`config.mk`:
```
export PLATFORM = ihp-sg13g2
export DESIGN_NAME = centroid_ctrl
export DESIGN_NICKNAME = d
export VERILOG_FILES = /design/src/rtl/centroid_ctrl.sv
export SDC_FILE = /design/constraint.sdc
export NUM_CORES = 1
export LEC_CHECK = 0
export BUFFER_PORTS_ARGS = -buffer_cell sg13g2_buf_2
export CAP_MARGIN = 20
export CORE_ASPECT_RATIO = 0.7
export CORE_MARGIN = 20
export CORE_UTILIZATION = 45
export DETAILED_ROUTE_END_ITERATION = 6
export GPL_TIMING_DRIVEN = 0
export HOLD_SLACK_MARGIN = 0.15
export PLACE_DENSITY = 0.65
export SYNTH_ARGS = -nofsm -noshare
export SYNTH_HDL_FRONTEND = slang
export SYNTH_SLANG_ARGS = --single-unit
```
`constraint.sdc`:
```
create_clock -name clk -period 2.2 [get_ports clk]
set_input_delay 0.33 -clock clk [delete_from_list [all_inputs] [get_ports clk]]
set_output_delay 0.33 -clock clk [all_outputs]
set_load 0.05 [all_outputs]
```
`src/rtl/centroid_ctrl.sv`:
```
// Per-frame mask centroid: accumulates zeroth/first moments over a frame and, at the
// next frame start, divides them with one shared restoring divider (x first, then y).
module centroid_ctrl #(
  parameter int IMG_W = 64,
  parameter int IMG_H = 64
) (
  input  logic        clk,
  input  logic        rst_n,
  input  logic        de_in,
  input  logic        v_sync_in,
  input  logic        mask_in,
  output logic [10:0] x_out,
  output logic [10:0] y_out,
  output logic        valid_out,
  output logic        busy
);

  localparam logic [10:0] X_LAST = 11'(IMG_W - 1);

  // Coordinates are 11 bits wide, so larger images cannot be represented.
  if (IMG_W < 2 || IMG_W > 2048 || IMG_H < 1 || IMG_H > 2048) begin : g_size_check
    $error("centroid_ctrl: image size out of range");
  end

  typedef enum logic [1:0] {IDLE, DIV_X, DIV_Y, UPDATE} state_t;

  state_t      state;
  logic        prev_vs;
  logic [10:0] x_pos;
  logic [10:0] y_pos;
  logic [31:0] m00;
  logic [31:0] m10;
  logic [31:0] m01;
  logic [31:0] den;
  logic [31:0] num_y;
  logic [31:0] rem;
  logic [31:0] q;
  logic [10:0] qx;
  logic [4:0]  iter;
  logic        fs;

  logic [32:0] trial;
  logic [31:0] rem_next;
  logic [31:0] q_next;

  assign fs = v_sync_in & ~prev_vs;

  // One restoring step: shift the next numerator bit (held in q's MSB) into the remainder.
  always_comb begin
    trial    = {rem, q[31]};
    rem_next = trial[31:0];
    q_next   = {q[30:0], 1'b0};
    if (trial >= {1'b0, den}) begin
      rem_next = 32'(trial - {1'b0, den});
      q_next   = {q[30:0], 1'b1};
    end
  end

  always_ff @(posedge clk or negedge rst_n) begin
    if (!rst_n) begin
      prev_vs <= 1'b0;
      x_pos   <= '0;
      y_pos   <= '0;
      m00     <= '0;
      m10     <= '0;
      m01     <= '0;
    end else begin
      prev_vs <= v_sync_in;
      if (v_sync_in) begin
        x_pos <= '0;
        y_pos <= '0;
      end else if (de_in) begin
        if (x_pos == X_LAST) begin
          x_pos <= '0;
          y_pos <= y_pos + 11'd1;
        end else begin
          x_pos <= x_pos + 11'd1;
        end
      end
      if (fs) begin
        m00 <= '0;
        m10 <= '0;
        m01 <= '0;
      end else if (de_in && mask_in) begin
        m00 <= m00 + 32'd1;
        m10 <= m10 + {21'd0, x_pos};
        m01 <= m01 + {21'd0, y_pos};
      end
    end
  end

  always_ff @(posedge clk or negedge rst_n) begin
    if (!rst_n) begin
      state     <= IDLE;
      den       <= '0;
      num_y     <= '0;
      rem       <= '0;
      q         <= '0;
      qx        <= '0;
      iter      <= '0;
      x_out     <= '0;
      y_out     <= '0;
      valid_out <= 1'b0;
      busy      <= 1'b0;
    end else begin
      case (state)
        IDLE: begin
          if (fs) begin
            den   <= m00;
            q     <= m10;
            num_y <= m01;
            rem   <= '0;
            iter  <= '0;
            busy  <= 1'b1;
            state <= DIV_X;
          end
        end
        DIV_X: begin
          q    <= q_next;
          rem  <= rem_next;
          iter <= iter + 5'd1;
          if (iter == 5'd31) begin
            qx    <= q_next[10:0];
            q     <= num_y;
            rem   <= '0;
            state <= DIV_Y;
          end
        end
        DIV_Y: begin
          q    <= q_next;
          rem  <= rem_next;
          iter <= iter + 5'd1;
          if (iter == 5'd31) state <= UPDATE;
        end
        UPDATE: begin
          // An empty frame keeps the last good centroid but flags it as stale.
          if (den != 32'd0) begin
            x_out     <= qx;
            y_out     <= q[10:0];
            valid_out <= 1'b1;
          end else begin
            valid_out <= 1'b0;
          end
          busy  <= 1'b0;
          state <= IDLE;
        end
        default: state <= IDLE;
      endcase
    end
  end

endmodule
```
# Yosys cells after proc, flatten, opt, wreduce, memory -nomap -nowiden
# Index checks and enable logic that the tools add are counted.
[classes]
n_addsub = 7
multipliers = 0
div = 0
n_lt_le_gt_ge = 1
eq_ne = 8
shift = 0
muxes = 29
bitwise = 2
reduce_logical = 18
[op_table]
columns = ["op", "n"]
rows = [
  ["$mux W32", 11],
  ["$pmux W32 S3", 2],
  ["$mux W11", 6],
  ["$add A32 B11 Y32", 2],
  ["$ge A33 B32 Y1", 1],
  ["$add A32 B1 Y32 const B", 1],
  ["$reduce_bool A32 Y1", 1],
  ["$sub A32 B32 Y32", 1],
  ["$add A11 B1 Y11 const B", 2],
  ["$reduce_and A2 Y1", 7],
  ["$eq A11 B6 Y1 const B", 1],
  ["$pmux W5 S2", 1],
  ["$reduce_bool A2 Y1", 5],
  ["$pmux W2 S4", 1],
  ["$mux W2", 3],
  ["$ne A2 B2 Y1 const B", 3],
  ["$add A5 B1 Y5 const B", 1],
  ["$eq A5 B5 Y1 const B", 1],
  ["$mux W5", 1],
  ["$eq A2 B2 Y1 const B", 2],
  ["$mux W1", 3],
  ["$reduce_and A3 Y1", 1],
  ["$reduce_bool A3 Y1", 1],
  ["$eq A2 B1 Y1 const B", 1],
  ["other kinds (6)", 6],
]
[totals]
regBits = 289
latchBits = 0
ramBits = 0
romBits = 0
mem_count = 0

# Longest topological paths before layout
[depth]
ltp_word = 4
ltp_mapped = 17

# Least setup slack after synthesis
# No wires, ideal clock.
[synth_path]
path_kind = "register to register"
from = "reg m10[13]"
to = "reg m10[31]"
arrival_ps = 1985
setup_slack_ps = 88
stages_incl_launch_ff = 18
path_buffers = 6
path_cell_list = "dfrbpq_1 > buf_8 > and4_1 > buf_2 > and3_2 > buf_8 > and4_1 > buf_4 > and4_1 > and2_2 > and2_1 > and2_2 > and3_2 > buf_8 > and4_1 > buf_4 > nand3_1 > a21oi_1"
[synth_between]
elab_chain_len = 3
[synth_rtl]
columns = ["element", "line_no", "rtl"]
rows = [
  ["start: declaration", "32", "logic [31:0] m10;"],
  ["start signal: assignment", "86", "m10 <= m10 + {21'd0, x_pos};"],
  ["$add A32 B11 Y32", "86", ""],
  ["$mux W32", "84", "end else if (de_in && mask_in) begin"],
  ["$mux W32", "80", "if (fs) begin"],
]
# Every way passes these cells. The select of a mux whose other input is x is not followed.
# A chain may end at the register's enable or synchronous reset.

# Worst setup path after layout
[layout_path]
from = "reg den[11]"
to = "reg rem[23]"
[layout_between]
elab_chain_len = 4
word_cells_on_any_way = 5
[layout_rtl]
columns = ["element", "line_no", "rtl"]
rows = [
  ["start: declaration", "34", "logic [31:0] den;"],
  ["start signal: assignment", "109", "den <= m00;"],
  ["$sub A32 B32 Y32 / $ge A33 B32 Y1 (equally long branches)", "54, 53", ""],
  ["$mux W32 (*)", "53", "if (trial >= {1'b0, den}) begin"],
  ["$mux W32", "122", "if (iter == 5'd31) begin"],
  ["$pmux W32 S3 (*)", "106", "case (state)"],
  ["end signal: assignment", "120", "rem <= rem_next;"],
  ["end signal: assignment", "131", "rem <= rem_next;"],
  ["end: declaration", "36", "logic [31:0] rem;"],
]
# Every way passes the cells marked *; elsewhere a longest branch is shown, timed or not.

==> qor.txt <==
post-DP HPWL = 46500 um
DRC errors left = 0
first-pass GRT wire length = 93500 um
sequential share of power = 46.4%
# diodes = 0
fmax = 443 MHz
post-route ant nets = 0
Finished Layout Cells = 2084
cell mode on critical path = buf_8
CP Cell Sequence = buf_4 > buf_8 > xor2_1 > nor3_2 > nand3_1 > a21oi_1 > a22oi_1 > buf_8 > or4_2 > nand2_2 > a221oi_1 > buf_8 > or2_2 > buf_16 > buf_16 > or4_1 > nand3_1
CP Max Fanout = 8
Yosys top cell by area = dfrbpq_1
Area after DPL = 31000 um2
# rows = 56
core area = 65100 um2
wire length per cell = 29.5 um
most common cell in the netlist = dfrbpq_1
Worst path depth = 17
worst skew pair latency = 0.27 ns
Sw Pwr = 5.10 mW
Worst setup SP type = flip-flop
P&R area growth vs syn = 15.3%
PnR worst setup slack = -0.0563 ns
leakage power of the design = 2160 nW
Final Setup Violations = 6
Syn. warnings = 1
Slew Viols, Final = 0
Avg Vias per Cell = 6.28
Port Buffers = 27
vias in the first global route = 13.4k
I/O pins = 29
crit end category = flip-flop
1st-iter DRT viols = 655
Unique masters post-synth = 45
cells on worst reg2reg path = 17
Crit path largest cell delay = 0.25 ns
Tapcells = 0
worst reg2reg path startpoint = den[11]
Cells on Worst Hold Path = 3
Hold Violations, Final = 0
Metal3 WL post-DR = 31200 um
Max Cap Violations = 0
Top FF cell, synth = dfrbpq_1
final clock skew = 0.00941 ns
GP Congestion = 0.478
max-fanout violation count = 0
clock period minus worst slack = 2.26 ns
Final #Nets = 2086
Worst path slowest cell = or4_2
Vias = 13.1k
post-synth top area share = 47.4%
hold_ws = 0.283 ns
Placed Cells incl. Taps = 1950
Buf/Inv on CP = 6
Post-Synthesis Cells = 1804
cell-internal power = 14.4 mW
WP data arrival = 2.41 ns
# H-tree levels = 3
worst-margin pin slew = 0.405 ns
GR Util All Layers = 8.83%
worst reg2reg path endpoint = rem[23]
Synth Cell Area = 29900 um2
Comb power frac = 28.2%
PD cells = 565 nW/um2
fraction of layout cells with a size suffix above 1 = 13.4%
average cell area after synthesis = 16.6 um2
failing checks = setup timing
Die W = 348 um
register area share after synthesis = 47.4%
RSZ-0062 raised after global routing = true
Metal2 WL = 28600 um
Metal4 WL = 1800 um
Synth area leaders = dfrbpq_1 47%, xnor2_1 5.5%, nor2_1 5.0%
CTS root buf = buf_16
CTS Buffer Depth = 3
GR Overflow Total = 0
Starting Density = 45.9%
Commonest cells post-synth = 289 x dfrbpq_1, 208 x nor2_1, 150 x nand2_1
Die ar. = 89000 um2
final design utilization = 52.9%
initial antenna violation count = 0
Sum Neg Setup Slack = -0.108 ns
largest net degree at the start of global routing = 9
Hold Crit Start = de_in
Hold WC Path Type = input pin to flip-flop
Total Routed Length = 61500 um
fin crit share = 103%
worst hold endpoint = x_pos[0]
CTS tree = built
Clk network pwr share = 25.4%
Sw Share = 26.2%
R2R setup slack = -0.06 ns
CP delay by family, top = simple AND/OR/NAND/NOR gates
Slew HR = 83.9%
Max IR drop VDD = 18.6 mV
final instance area = 34500 um2
Die Ht = 256 um
Inserted Clock Buffers = 46
FF+latch count, synth = 289
Clock transition at path regs = 0.02 ns
Syn Nets = 1809
kind of critical path = flip-flop to flip-flop
Clock Sinks = 289
WP data required = 2.35 ns
first drt pass iteration count = 4
status = complete, but fails checks
[placed cells by master (no fill, tap or decap), drive strengths merged, types with 50 or more instances in the layout]
cell      n
a21oi    55
a22oi    51
buf     513
dfrbpq  289
inv      80
mux2     77
nand2   152
nand3    50
nor2    209
nor3     60
o21ai   120
xnor2   113
xor2     69
[metrics by stage]
stage | setup WS, ns | total power [mW]
final | -0.0563 | 19.5
after global routing | -0.122 | 20.2
after CTS | 0.00296 | 19.2
after detailed placement | -0.459 | 14.0
after global placement | -2.00 | 13.8
after floorplan | 0.0883 | 12.6
[worst max-delay path by stage]
stage	start	end	slack (ns)
2_1_floorplan	m10[13]	m10[31]	0.09
3_3_place_gp	rst_n	rem[18]	-2.00
3_5_place_dp	den[19]	rem[16]	-0.46
4_1_cts	m10[13]	m10[31]	0.003
5_1_grt	rem[13]	rem[24]	-0.12
6_report	den[11]	rem[23]	-0.06
[worst reg2reg max path: cells and delay by family, from the launching register on]
| family | cells | stage delay [ns] |
|---|---|---|
| buffers and inverters | 6 | 0.58 |
| AO/OA/AOI/OAI | 3 | 0.32 |
| AND/OR/NAND/NOR | 7 | 0.98 |
| XOR/XNOR | 1 | 0.11 |
| flip-flops | 1 | 0.17 |
[repair_timing]
item,in CTS,in global routing
gates resized for setup,43,50
endpoints found under the hold margin,1,0
endpoints found under the setup margin,50,59
setup buffers,53,43
pin swaps,24,65
hold buffers,1,0
[sequential cells by signal, summed over array words and instances (netlist names)]
name	count
den	32
qx	11
y_pos	11
iter	5
m01	32
q	32
m10	32
y_out	11
num_y	32
m00	32
x_out	11
valid_out	1
state	2
busy	1
prev_vs	1
rem	32
x_pos	11
[power groups by stage]
stage	logic [mW]	clock network [mW]	registers (mW)
after floorplan	3.42	0	9.20
after global placement	4.66	0	9.11
after detailed placement	4.95	0	9.06
after CTS	5.25	4.98	9.01
after global routing	5.95	5.16	9.11
final	5.50	4.95	9.04
[metal layers]
layer,up-vias,part of all wire [%],track usage (%)
Metal5,-,0.0049,0
Metal1,6782,-,-
Metal3,283,51,16.5
Metal2,6024,46,18.9
Metal4,2,2.9,0.110
[kinds of logic (layout without fill, tap and decap cells)]
family / Yosys count / in the layout / share of synthesized area [%]
muxes: 77 / 77 / 4.68
DFF: 289 / 289 / 47.4
buffers and inverters: 314 / 594 / 10.1
xor gates and xnor gates: 182 / 182 / 8.84
and+or+nand+nor: 659 / 659 / 19.1
AOI/OAI and AO/OA: 283 / 283 / 9.93
[area by class of cell]
cell class,instances,area (um2)
plain buffers,225,2520
inverters,79,434
fillers,3501,30600
clock buffers,50,2270
flip-flops and latches,289,14200
clock inverters,1,5.44
multi-input cells,1201,12900
repair buffers,239,2160
(Power assumes the default switching activity.)
